`src/rtl/hazard_ctrl_sb.sv`:
```
// Pipeline hazard controller for the 5-stage RV32 core: load-use stall with
// configurable latency, redirect flush window, EX forwarding selects and a
// per-register scoreboard for multi-cycle (MUL/DIV) results.
module hazard_ctrl_sb #(
  parameter int NREG         = 32,
  parameter int RW           = 5,
  parameter int LOAD_LAT     = 1,
  parameter int FLUSH_CYCLES = 2,
  parameter int FWD_EN       = 1
) (
  input  logic            clk,
  input  logic            rst,
  input  logic [RW-1:0]   id_rs1,
  input  logic [RW-1:0]   id_rs2,
  input  logic            id_use_rs1,
  input  logic            id_use_rs2,
  input  logic [RW-1:0]   id_rd,
  input  logic            id_long,
  input  logic [RW-1:0]   idex_rs1,
  input  logic [RW-1:0]   idex_rs2,
  input  logic [RW-1:0]   idex_rd,
  input  logic            idex_reg_write,
  input  logic            idex_mem_read,
  input  logic            ex_long_issue,
  input  logic            exmem_reg_write,
  input  logic            exmem_mem_read,
  input  logic [RW-1:0]   exmem_rd,
  input  logic            memwb_reg_write,
  input  logic [RW-1:0]   memwb_rd,
  input  logic            long_done,
  input  logic [RW-1:0]   long_done_rd,
  input  logic            ex_redirect,
  output logic            stall_if,
  output logic            stall_id,
  output logic            flush_ifid,
  output logic            flush_idex,
  output logic [1:0]      fwd_a,
  output logic [1:0]      fwd_b,
  output logic [NREG-1:0] sb_busy
);

  logic [2:0]      luse_cnt_q, luse_cnt_d;
  logic [2:0]      flush_cnt_q, flush_cnt_d;
  logic [NREG-1:0] sb_busy_q, sb_busy_d;

  logic lu, raw_stall, sb_stall, flushing, hazard;

  // A used, nonzero ID source equal to a producing destination.
  function automatic logic src_match(input logic [RW-1:0] src, input logic use_src,
                                     input logic [RW-1:0] rd);
    return use_src && (src != '0) && (src == rd);
  endfunction

  // Source waits on a pending long op unless that op writes back this cycle.
  function automatic logic src_pending(input logic [RW-1:0] src, input logic use_src,
                                       input logic [NREG-1:0] busy, input logic done,
                                       input logic [RW-1:0] done_rd);
    return use_src && (src != '0) && busy[src] && !(done && (done_rd == src));
  endfunction

  // EX operand select; the younger EX/MEM ALU result wins over MEM/WB.
  function automatic logic [1:0] fwd_sel(input logic [RW-1:0] src);
    if (src == '0) return 2'b00;
    if (exmem_reg_write && !exmem_mem_read && (exmem_rd == src)) return 2'b10;
    if (memwb_reg_write && (memwb_rd == src)) return 2'b01;
    return 2'b00;
  endfunction

  // Hazard detection; ID contents are ignored while a flush window is open.
  always_comb begin
    flushing  = (flush_cnt_q != 3'd0);
    lu        = idex_mem_read && idex_reg_write &&
                (src_match(id_rs1, id_use_rs1, idex_rd) ||
                 src_match(id_rs2, id_use_rs2, idex_rd));
    raw_stall = (FWD_EN == 0) &&
                ((idex_reg_write && (src_match(id_rs1, id_use_rs1, idex_rd) ||
                                     src_match(id_rs2, id_use_rs2, idex_rd))) ||
                 (exmem_reg_write && (src_match(id_rs1, id_use_rs1, exmem_rd) ||
                                      src_match(id_rs2, id_use_rs2, exmem_rd))));
    sb_stall  = src_pending(id_rs1, id_use_rs1, sb_busy_q, long_done, long_done_rd) ||
                src_pending(id_rs2, id_use_rs2, sb_busy_q, long_done, long_done_rd) ||
                src_pending(id_rd,  id_long,    sb_busy_q, long_done, long_done_rd);
    hazard    = (!flushing && (lu || raw_stall || sb_stall)) || (luse_cnt_q != 3'd0);
  end

  // Next-state for the load-use counter, flush window and scoreboard.
  always_comb begin
    luse_cnt_d = luse_cnt_q;
    if (ex_redirect)              luse_cnt_d = 3'd0;
    else if (luse_cnt_q != 3'd0)  luse_cnt_d = luse_cnt_q - 3'd1;
    else if (lu && !flushing)     luse_cnt_d = 3'(LOAD_LAT - 1);

    flush_cnt_d = flush_cnt_q;
    if (ex_redirect)              flush_cnt_d = 3'(FLUSH_CYCLES - 1);
    else if (flushing)            flush_cnt_d = flush_cnt_q - 3'd1;

    sb_busy_d = sb_busy_q;
    if (long_done) sb_busy_d[long_done_rd] = 1'b0;
    if (ex_long_issue && (idex_rd != '0) && !ex_redirect) sb_busy_d[idex_rd] = 1'b1;
    sb_busy_d[0] = 1'b0;
  end

  // Control outputs; a redirect overrides stalls since the hazard is wrong-path.
  always_comb begin
    stall_if   = 1'b0;
    stall_id   = 1'b0;
    flush_ifid = 1'b0;
    flush_idex = 1'b0;
    fwd_a      = 2'b00;
    fwd_b      = 2'b00;
    if (!rst) begin
      stall_if   = hazard && !ex_redirect;
      stall_id   = hazard && !ex_redirect;
      flush_ifid = ex_redirect || flushing;
      flush_idex = hazard || ex_redirect;
      if (FWD_EN != 0) begin
        fwd_a = fwd_sel(idex_rs1);
        fwd_b = fwd_sel(idex_rs2);
      end
    end
  end

  assign sb_busy = sb_busy_q;

  // State registers with asynchronous clear.
  always_ff @(posedge clk or posedge rst) begin
    if (rst) begin
      luse_cnt_q  <= 3'd0;
      flush_cnt_q <= 3'd0;
      sb_busy_q   <= '0;
    end else begin
      luse_cnt_q  <= luse_cnt_d;
      flush_cnt_q <= flush_cnt_d;
      sb_busy_q   <= sb_busy_d;
    end
  end

endmodule

```
`config.mk`:
```
export PLATFORM = ihp-sg13g2
export DESIGN_NAME = hazard_ctrl_sb
export DESIGN_NICKNAME = d
export VERILOG_FILES = /design/src/rtl/hazard_ctrl_sb.sv
export SDC_FILE = /design/constraint.sdc
export NUM_CORES = 1
export LEC_CHECK = 0
export BUFFER_PORTS_ARGS = -buffer_cell sg13g2_buf_2
export CAP_MARGIN = 20
export CELL_PAD_IN_SITES_DETAIL_PLACEMENT = 2
export CELL_PAD_IN_SITES_GLOBAL_PLACEMENT = 2
export CORE_ASPECT_RATIO = 0.7
export CORE_MARGIN = 17
export CORE_UTILIZATION = 35
export DETAILED_ROUTE_END_ITERATION = 12
export PLACE_DENSITY = 0.88
export SYNTH_ARGS = -nofsm -noshare
export SYNTH_HDL_FRONTEND = slang
export SYNTH_SLANG_ARGS = --single-unit
```
`constraint.sdc`:
```
create_clock -name clk -period 1.4 [get_ports clk]
set_input_delay 0.14 -clock clk [delete_from_list [all_inputs] [get_ports clk]]
set_output_delay 0.14 -clock clk [all_outputs]
set_load 0.02 [all_outputs]
```
==> results of run 1 <==
flip-flops by register name, indices dropped and copies added, names as in the netlist:
signal and count:
flush_cnt_q 3, luse_cnt_q 3, sb_busy 31
power breakdown:
| part | internal [mW] | total [mW] | switching [mW] |
|---|---|---|---|
| clock | 0.478 | 0.785 | 0.307 |
| combinational | 0.455 | 0.959 | 0.504 |
| sequential | 1.68 | 1.86 | 0.175 |
metal layers:
layer | global-route usage (%) | vias to the layer above
Metal1 | - | 1548
Metal2 | 22.71 | 1550
Metal3 | 16.62 | 57
Metal4 | 0 | 0
Metal5 | 0 | -
kinds of logic after synthesis:
| group | after synthesis | share of synthesized area, % |
|---|---|---|
| xor gates and xnor gates | 45 | 11.30 |
| muxes | 26 | 16.10 |
| AOI/OAI and AO/OA | 79 | 12.87 |
| buffers and inverters | 42 | 9.479 |
| DFF | 37 | 31.36 |
| and+or+nand+nor | 117 | 18.77 |
| other | 1 | 0.1255 |
critical path, stage by stage, from the launching register on:
cell and delay (ns):
dfrbpq_2 0.22, mux4_1 0.19, mux4_1 0.18, nand2b_1 0.07, and4_1 0.16, nor3_2 0.04
a221oi_1 0.15, buf_2 0.14
stage by stage:
| stage | utilization, % | instance area [sq um] | total power, mW |
|---|---|---|---|
| 4_1_cts | 44.36 | 6933 | 3.588 |
| 6_report | 44.44 | 6946 | 3.601 |
| 3_5_place_dp | 42.05 | 6572 | 2.747 |
| 5_1_grt | 44.44 | 6946 | 3.742 |
| 2_1_floorplan | - | 5781 | 2.326 |
| 3_3_place_gp | 42.05 | 6572 | 2.701 |
what timing repair did:
action / in CTS / in global routing
setup buffers: 9 / 1
gates resized for setup: 32 / 2
hold buffers: 0 / 0
endpoints found under the setup margin: 3 / 3
pin swaps: 5 / 1
area by class of cell:
type                            count  area (sq um)  share of cell area [%]
Multi-Input combinational cell    267          3424                   49.29
Sequential cell                    37          1865                   26.85
Timing Repair Buffer              147          1372                   19.75
Clock buffer                        9         212.3                   3.056
Inverter                            9         48.99                  0.7053
Clock inverter                      3         16.33                  0.2351
Tie cell                            1         7.258                  0.1045
how the worst max path moves through the flow:
stage	depth (start not counted)	endpoint	from	slack (ns)
floorplan	9	stall_if	id_rs1[0]	0.05
global placement	9	flush_idex	id_rs1[0]	-0.03
detailed placement	9	flush_idex	id_rs1[0]	-0.09
CTS	7	flush_idex	sb_busy[31]	-0.05
global route	7	flush_idex	sb_busy[5]	-0.17
finish	7	flush_idex	sb_busy[26]	-0.07
cells in the final DEF, fill, tap and decap left out, types with 11 or more instances in the layout:
cell type,netlist,layout
o21ai_1,67,67
nor2_1,12,11
buf_2,5,101
dfrbpq_2,0,29
inv_1,9,12
xor2_1,12,12
mux4_1,23,23
xnor2_1,33,33
nand2_1,25,25
buf_1,13,38
buf_8,2,16
nor2b_1,15,15
==> summary.md, run 1 <==
| Metric | Value |
|---|---|
| Main area contributors after synthesis | dfrbpq_1, mux4_1, o21ai_1 |
| Drt first pass iters | 4 |
| HP Class | in -> reg |
| Initial Util | 36.99% |
| Most numerous cell in the Yosys netlist | o21ai_1 |
| DR WL Metal3 | 9.208 mm |
| Cell taking the most area after synthesis | dfrbpq_1 |
| Min-delay src | ex_redirect |
| Remaining Overflow, GRT | 0 |
| FF+latch count, synth | 37 |
| Endpoints failing setup | 3 |
| Distinct cell type count after synthesis | 31 |
| DR vias/cell | 6.670 |
| R2R setup slack | 0.75 ns |
| Layout cell share with drive strength beyond 1 | 31.71% |
| Unrepaired setup endpoints after global routing | yes |
| CTS tree | done |
| Commonest cells post-synth | o21ai_1, dfrbpq_1, xnor2_1 |
| Fmax | 680.5 MHz |
| Syn-to-layout area delta | 20.15% |
| WL per Instance | 40.10 um |
| Minimum clock period | 1.469 ns |
| Mapped Nets | 405 |
| First-pass GRT wire length | 28.39 mm |
| Post-synth top area share | 31.36% |
| Nets | 530 |
| Largest net degree at the start of global routing | 9 |
| Final Cycle Share | 105.0% |
| # IOs | 98 |
| # fillers | 1036 |
| Clock latency on the worst-skew pair | 0.17 ns |
| Antenna Cells | 0 |
| Reg2reg start | sb_busy[12] |
| Clock skew | 0.002929 ns |
| Status | finished with violations |
| DIE AREA | 0.02655 sq mm |
| Critical path required time | 1.26 ns |
| Final HPWL DP | 15.29 mm |
| Main flop type after synthesis | dfrbpq_1 |
| DIE HEIGHT | 141.5 um |
| Slew @ Worst Pin | 0.3666 ns |
| Crit path max fanout | 5 |
| Vias | 3155 |
| Fin. max-slew vios | 0 |
| Clock slew at reported path FFs | 0.03 ns |
| Max layer used | Metal4 |
| Max-fanout violation count | 0 |
| Tap cells | 0 |
| Synth Area per Inst | 16.66 sq um |
| Crit path arrival time | 1.33 ns |
| Num rows | 27 |
| Cell count after synthesis | 347 |
| Non-filler cells, final | 473 |
| Power per Cell Area | 518.4 mW/mm^2 |
| Final Hold Slack | 0.1757 ns |
| P_leak | 574.7 nW |
| Critical path capture point type | output port |
| Initial antenna violation count | 0 |
| CP Class | reg -> out |
| Core Footprint | 0.01563 sq mm |
| Port Buf Inserts | 96 |
| Max-cap violations | 0 |
| Gpl congestion | 0.5380 |
| Vias in the first global route | 3533 |
| Die Width | 187.6 um |
| Sequential area share after synthesis | 31.36% |
| Placed Cells | 451 |
| Hold Path End | flush_cnt_q[1] |
| Metal2 Routed Length | 9.425 mm |
| Ys Warns | 1 |
| Peak supply drop | 7194 uV |
| Failing checks | negative setup slack |
| Post-Syn Area | 0.005781 sq mm |
| Setup_tns | -0.1099 ns |
| Final WS setup | -0.06942 ns |
| Clk root buf | buf_8 |
| DRC | 0 |
| GRT Overall Usage | 9.641% |
| DRT antenna net count | 0 |
| H-tree levels | 3 |
| Final wirelength | 18.97 mm |
| Worst r2r dst | sb_busy[12] |
| Worst reg2reg path depth | 4 |
| Final hold vios | 0 |
| Rel. slew slack | 85.38% |
| Setup slack at placement | -0.09288 ns |
| Metal4 WL post-DR | 333 um |
| Initial detailed-routing violation count | 158 |
| Longest Clk Path Bufs | 2 |
| Clock Sinks | 37 |
| Hold depth | 2 |
| Number of CTS-inserted buffers | 9 |
| Critical path launch point type | flip-flop |
(Power assumes the default switching activity.)
==> run 2: changes to the inputs <==
- CELL_PAD_IN_SITES_DETAIL_PLACEMENT: 2 -> 1
- CELL_PAD_IN_SITES_GLOBAL_PLACEMENT: 2 -> 1
- CORE_UTILIZATION: 35 -> 43
==> run 2 against run 1 <==
  * The flow still finishes with violations (negative setup slack)
  * Register-to-register slack got worse by 0.02 ns
  * Setup slack worse by 0.097 ns
  * Worst hold slack worse by 0.077 ns
  * Die area fell by 15%
  * Combinational power is 0.8% higher
  * Fmax shrank 6.2%
  * Via count up 2.9%
  * Critical path type unchanged
  * Largest cell class unchanged
  * Largest power group unchanged
==> summary.md, run 2 (same netlist as run 1, synthesis figures left out) <==
| Metric | Value |
|---|---|
| Fmax | 638.4 MHz (-6.2%) |
| First-pass GRT wire length | 26.23 mm (-7.6%) |
| Tap cells | 0 (unchanged) |
| Vias in the first global route | 3446 (-2.5%) |
| Vias | 3245 (+2.9%) |
| Syn-to-layout area delta | 18.77% |
| Final hold vios | 0 (unchanged) |
| Peak supply drop | 5842 uV (-19%) |
| Number of CTS-inserted buffers | 9 (unchanged) |
| P_leak | 381.3 nW (-34%) |
| WL per Instance | 37.08 um (-7.5%) |
| Initial detailed-routing violation count | 207 (+31%) |
| Commonest non-fill, non-tap cell in the layout | buf_2 |
| DRC | 0 (unchanged) |
| GRT Overall Usage | 10.40% (+0.76 points) |
| H-tree levels | 3 (unchanged) |
| Port Buf Inserts | 96 (unchanged) |
| Minimum clock period | 1.566 ns (+0.09698 ns) |
| Max-fanout violation count | 0 (unchanged) |
| Layout cell share with drive strength beyond 1 | 32.63% (+0.91 points) |
| DRT antenna net count | 0 (unchanged) |
| Cell area after layout | 0.006866 sq mm (-1.1%) |
| Unrepaired setup endpoints after global routing | yes |
| Rel. slew slack | 84.99% (-0.39 points) |
| Most frequent cells in the layout | buf_2, o21ai_1, xnor2_1, buf_1, dfrbpq_2 |
| Power Total | 3.301 mW (-8.3%) |
| Final Hold Slack | 0.09897 ns (-0.07677 ns) |
| Slew @ Worst Pin | 0.3764 ns (+0.009801 ns) |
| Critical path capture point type | output port |
| Clock slew at reported path FFs | 0.04 ns (about the same) |
| Antenna Cells | 0 (unchanged) |
| Final WS setup | -0.1664 ns (-0.09698 ns) |
| Power per Cell Area | 480.8 mW/mm^2 (-7.3%) |
| Status | finished with violations |
| Initial Util | 44.25% (+7.3 points) |
| Buf/Inv on CP | 1 (unchanged) |
| Largest net degree at the start of global routing | 9 (unchanged) |
| Crit path arrival time | 1.43 ns (+0.10 ns) |
| Stages on worst setup path | 7 (unchanged) |
| Slowest stage delay, CP | 0.21 ns (about the same) |
| Max FFs per register | 31 (unchanged) |
| Setup_tns | -0.3820 ns (-0.2721 ns) |
| Endpoints failing setup | 3 (unchanged) |
| Util after Layout | 52.56% (+8.1 points) |
| Clock Sinks | 37 (unchanged) |
| Failing checks | negative setup slack |
| Crit-path leading delay family | simple AND/OR/NAND/NOR gates |
| Gpl congestion | 0.5414 (+0.63%) |
| Worst reg2reg path depth | 4 (unchanged) |
| Final wirelength | 17.50 mm (-7.7%) |
| CTS tree | done |
| DIE AREA | 0.02261 sq mm (-15%) |
| Worst path cell trace | mux4_1, nor2b_1, o21ai_1, nand4_1, and4_1, a221oi_1, buf_2 |
| Num rows | 25 (-7.4%) |
| Clk root buf | buf_4 |
| # IOs | 98 (unchanged) |
| Drt first pass iters | 5 (+1) |
| Final Cycle Share | 111.9% (+6.9 points) |
| DIE HEIGHT | 131.0 um (-7.4%) |
| Placed Cells | 444 (-1.6%) |
| Nets | 529 (-0.19%) |
| Critical path launch point type | flip-flop |
| CP Class | reg -> out |
| Max-cap violations | 0 (unchanged) |
| Cts hold-fix bufs | 0 (unchanged) |
| Hold depth | 2 (unchanged) |
| Crit-path slowest cell | dfrbpq_2 |
| Clock skew | 0.005485 ns (+0.002557 ns) |
| Die Width | 172.6 um (-8.0%) |
| Placed cell areas | 0.006539 sq mm (-0.50%) |
| Initial antenna violation count | 0 (unchanged) |
| Non-filler cells, final | 472 (-0.21%) |
| Clock latency on the worst-skew pair | 0.23 ns (+0.06 ns) |
| HP Class | in -> reg |
| Crit path max fanout | 5 (unchanged) |
| Critical path required time | 1.26 ns (about the same) |
| Final HPWL DP | 13.86 mm (-9.4%) |
| Fin. max-slew vios | 0 (unchanged) |
| Remaining Overflow, GRT | 0 (unchanged) |
| Setup slack at placement | -0.07848 ns (+0.01440 ns) |
| Core Footprint | 0.01306 sq mm (-16%) |
| DR vias/cell | 6.875 (+3.1%) |
| Longest Clk Path Bufs | 2 (unchanged) |
run 2: area by class of cell:
class	instances	area, sq um
clock buffers	9	130.6
fillers	915	6198
multi-input cells	267	3413
flip-flops and latches	37	1867
inverters	9	48.99
clock inverters	3	16.33
repair buffers	146	1383
tie cells	1	7.258
run 2: what timing repair did:
| item | in CTS | in global routing |
|---|---|---|
| endpoints found under the setup margin | 3 | 3 |
| pin swaps | 6 | 5 |
| gates resized for setup | 32 | 0 |
| setup buffers | 16 | 0 |
run 2: worst paths after layout:
path,start,endpoint,slack [ns]
max in group asynchronous,rst,sb_busy[11],0.79
min,ex_redirect,flush_cnt_q[1],0.1
min reg2reg,flush_cnt_q[2],flush_cnt_q[2],0.31
min in group asynchronous,rst,luse_cnt_q[2],0.38
max reg2reg,sb_busy[3],sb_busy[3],0.73
max,sb_busy[10],flush_idex,-0.17
run 2: report_power, final:
part | total [mW] | switching (mW) | internal (mW)
sequential | 1.83 | 0.149 | 1.68
clock | 0.508 | 0.265 | 0.242
combinational | 0.967 | 0.503 | 0.464
run 2: worst register-to-register path, stage delays in order (launching register included):
cell and delay (ns):
dfrbpq_2 0.21, buf_2 0.09, buf_1 0.09, o21ai_1 0.06
o21ai_1 0.07
run 2: metal layers:
metal / wire (um) / GRT usage (%) / vias to the layer above
Metal1: - / - / 1545
Metal2: 8428 / 23.35 / 1595
Metal3: 8554 / 18.37 / 103
Metal4: 515 / 0.3139 / 2
Metal5: 6 / 0 / -
==> run 3: changes to the inputs <==
- CTS_BUF_LIST: unset -> sg13g2_buf_16
==> run 3 against run 2 <==
  * The run still ends with negative setup slack unresolved
  * Clock-buffer cell count is the same
  * Die area is the same
  * Largest power group unchanged
  * First-iteration DRC count grew 24%
  * Critical path type is now in -> out
  * Non-clock buffer count grew 5
  * Wire length grew 5.2%
  * Worst hold slack gained 0.082 ns
  * Combinational power grew 2%
==> summary.md, run 3 (same netlist as run 1, synthesis figures left out) <==
| Metric | Value |
|---|---|
| Status | finished with violations |
| Failing checks | negative setup slack |
| Clock share of power | 31.8% (+16 points) |
| CP Class | in -> out |
| Crit-path slowest cell | a221oi_1 |
| Drt first pass iters | 4 (-1) |
| P_leak | 370.5 nW (-2.8%) |
| # IOs | 98 (unchanged) |
| Vias in the first global route | 3463 (+0.49%) |
| Minimum clock period | 1.459 ns (-0.1072 ns) |
| Clk root buf | buf_16 |
| Nets | 534 (+0.95%) |
| Gpl congestion | 0.5414 (unchanged) |
| Clock Sinks | 37 (unchanged) |
| Final hold vios | 0 (unchanged) |
| Tap cells | 0 (unchanged) |
| FF+latch area | 0.001869 sq mm (about the same) |
| Worst path cell trace | buf_2, buf_8, xor2_1, nor4_1, a221oi_1, buf_2, nand4_1, and4_1, a221oi_1, buf_2 |
| Power per Cell Area | 575.2 mW/mm^2 (+20%) |
| Peak supply drop | 5567 uV (-4.7%) |
| Clock slew at reported path FFs | 0.02 ns (-0.02 ns) |
| Final Cycle Share | 104.2% (-7.7 points) |
| Crit path arrival time | 1.32 ns (-0.11 ns) |
| Largest net degree at the start of global routing | 9 (unchanged) |
| Critical path required time | 1.26 ns (about the same) |
| Fin. max-slew vios | 0 (unchanged) |
| Vias | 3237 (-0.25%) |
| Port Buf Inserts | 96 (unchanged) |
| Final wirelength | 18.41 mm (+5.2%) |
| Crit path max fanout | 3 (-2) |
| Switching share of power | 25.37% (-2.4 points) |
| Crit-path leading delay family | buffers and inverters |
| Die Width | 172.6 um (unchanged) |
| Initial antenna violation count | 0 (unchanged) |
| CP Launch Point | id_rd[0] |
| Most frequent cells in the layout | buf_2, o21ai_1, buf_1, xnor2_1, dfrbpq_2 |
| Internal power | 3.096 mW (+30%) |
| Core Footprint | 0.01306 sq mm (unchanged) |
| Critical path launch point type | input port |
| Cts hold-fix bufs | 0 (unchanged) |
| WL per Instance | 38.59 um (+4.1%) |
| Commonest non-fill, non-tap cell in the layout | buf_2 |
| Slowest stage delay, CP | 0.16 ns (-0.05 ns) |
| HP Class | in -> reg |
| Seq pwr share | 44.5% (-11 points) |
| Unrepaired setup endpoints after global routing | yes |
| DIE HEIGHT | 131.0 um (unchanged) |
| Clock skew | 0.001277 ns (-0.004208 ns) |
| Final WS setup | -0.05921 ns (+0.1072 ns) |
| Min-delay src | ex_redirect |
| Slew @ Worst Pin | 0.4065 ns (+0.03010 ns) |
| CTS tree | done |
| Multi-input gate area | 0.003420 sq mm (+0.21%) |
| Fmax | 685.3 MHz (+7.3%) |
| Endpoints failing setup | 3 (unchanged) |
| Util after Layout | 55.22% (+2.7 points) |
| DRC | 0 (unchanged) |
| Most frequent CP cell | buf_2 |
| Rel. slew slack | 83.79% (-1.2 points) |
| # fillers | 892 (-2.5%) |
| Critical path capture point type | output port |
| Final HPWL DP | 13.86 mm (unchanged) |
| DR vias/cell | 6.786 (-1.3%) |
| Psw | 1.053 mW (+15%) |
| Longest Clk Path Bufs | 2 (unchanged) |
| DIE AREA | 0.02261 sq mm (unchanged) |
| Setup_tns | -0.1044 ns (+0.2776 ns) |
| Remaining Overflow, GRT | 0 (unchanged) |
| Clock latency on the worst-skew pair | 0.16 ns (-0.07 ns) |
| GRT Overall Usage | 10.90% (+0.50 points) |
| Max-fanout violation count | 0 (unchanged) |
| Antenna Cells | 0 (unchanged) |
| Syn-to-layout area delta | 24.80% |
| Initial detailed-routing violation count | 256 (+24%) |
| H-tree levels | 3 (unchanged) |
| Layout cell share with drive strength beyond 1 | 32.70% (+0.077 points) |
| DRT antenna net count | 0 (unchanged) |
| Initial Util | 44.25% (unchanged) |
| Setup slack at placement | -0.07848 ns (unchanged) |
| First-pass GRT wire length | 27.17 mm (+3.6%) |
| Max-cap violations | 0 (unchanged) |
| Buf/Inv on CP | 4 (+3) |
| Max FFs per register | 31 (unchanged) |
| Number of CTS-inserted buffers | 9 (unchanged) |
| Num rows | 25 (unchanged) |
| Share of power burned in combinational logic | 23.7% (-5.6 points) |
| Reg2reg start | sb_busy[3] |
## run 3: cell types whose count changed in the layout (fill, tap and decap cells not counted)
cell      delta
buf_8        +1
dfrbpq_1     -1
buf_1        +5
nor3_1       -1
buf_16       +9
nor3_2       +1
buf_2        -3
dfrbpq_2     +1
buf_4        -7
## run 3: metrics by stage
stage / std cells / hold slack [ns] / instance area (sq um) / power, mW
4_1_cts: 475 / 0.1694 / 7196 / 4.113
3_5_place_dp: 444 / 0.2907 / 6539 / 2.708
6_report: 477 / 0.1809 / 7214 / 4.149
5_1_grt: 477 / 0.1864 / 7214 / 4.295
2_1_floorplan: 347 / 0.2587 / 5781 / 2.326
3_3_place_gp: 444 / 0.2731 / 6539 / 2.666
## run 3: path summary, 6_finish.rpt
| check | endpoint | slack [ns] | depth (start not counted) |
|---|---|---|---|
| hold reg to reg | luse_cnt_q[0] | 0.30 | 1 |
| setup reg to reg | sb_busy[3] | 0.74 | 4 |
| min in group asynchronous | luse_cnt_q[2] | 0.45 | 2 |
| max in group asynchronous | sb_busy[10] | 0.71 | 4 |
| setup / recovery | flush_idex | -0.06 | 10 |
| hold / removal | flush_cnt_q[1] | 0.18 | 2 |
## run 3: layout make-up
class | count | share of cell area (%)
Multi-Input combinational cell | 267 | 47.41
Clock buffer | 9 | 5.659
Timing Repair Buffer | 151 | 20.02
Clock inverter | 3 | 0.2264
Tie cell | 1 | 0.1006
Sequential cell | 37 | 25.91
Inverter | 9 | 0.6791
## run 3: what timing repair did
item                                   4_1_cts  5_1_grt
pin swaps                                   10        1
resized for setup                           37        2
endpoints found under the hold margin        0        0
setup endpoints to repair                    3        3
setup buffers                               19        2
## run 3: worst reg2reg max path, stage by stage (launching register included)
cell      delay [ns]
dfrbpq_2        0.21
buf_1           0.08
buf_1           0.09
o21ai_1         0.06
o21ai_1         0.07
## run 3: metal layers
| metal | routed length, um | global-route usage [%] | vias up | part of all wire [%] |
|---|---|---|---|---|
| Metal1 | - | - | 1564 | - |
| Metal2 | 8796 | 24.48 | 1549 | 48 |
| Metal3 | 8795 | 19.08 | 124 | 48 |
| Metal4 | 816 | 0.5297 | 0 | 4.4 |
| Metal5 | 0 | 0 | - | 0 |
## run 3: power by group through the flow
| stage | logic, mW | clock network [mW] | registers, mW |
|---|---|---|---|
| final | 0.983 | 1.32 | 1.85 |
| after global routing | 1.05 | 1.38 | 1.86 |
| after CTS | 0.963 | 1.32 | 1.83 |
| after detailed placement | 0.893 | 0 | 1.82 |
| after global placement | 0.862 | 0 | 1.80 |
| after floorplan | 0.483 | 0 | 1.84 |
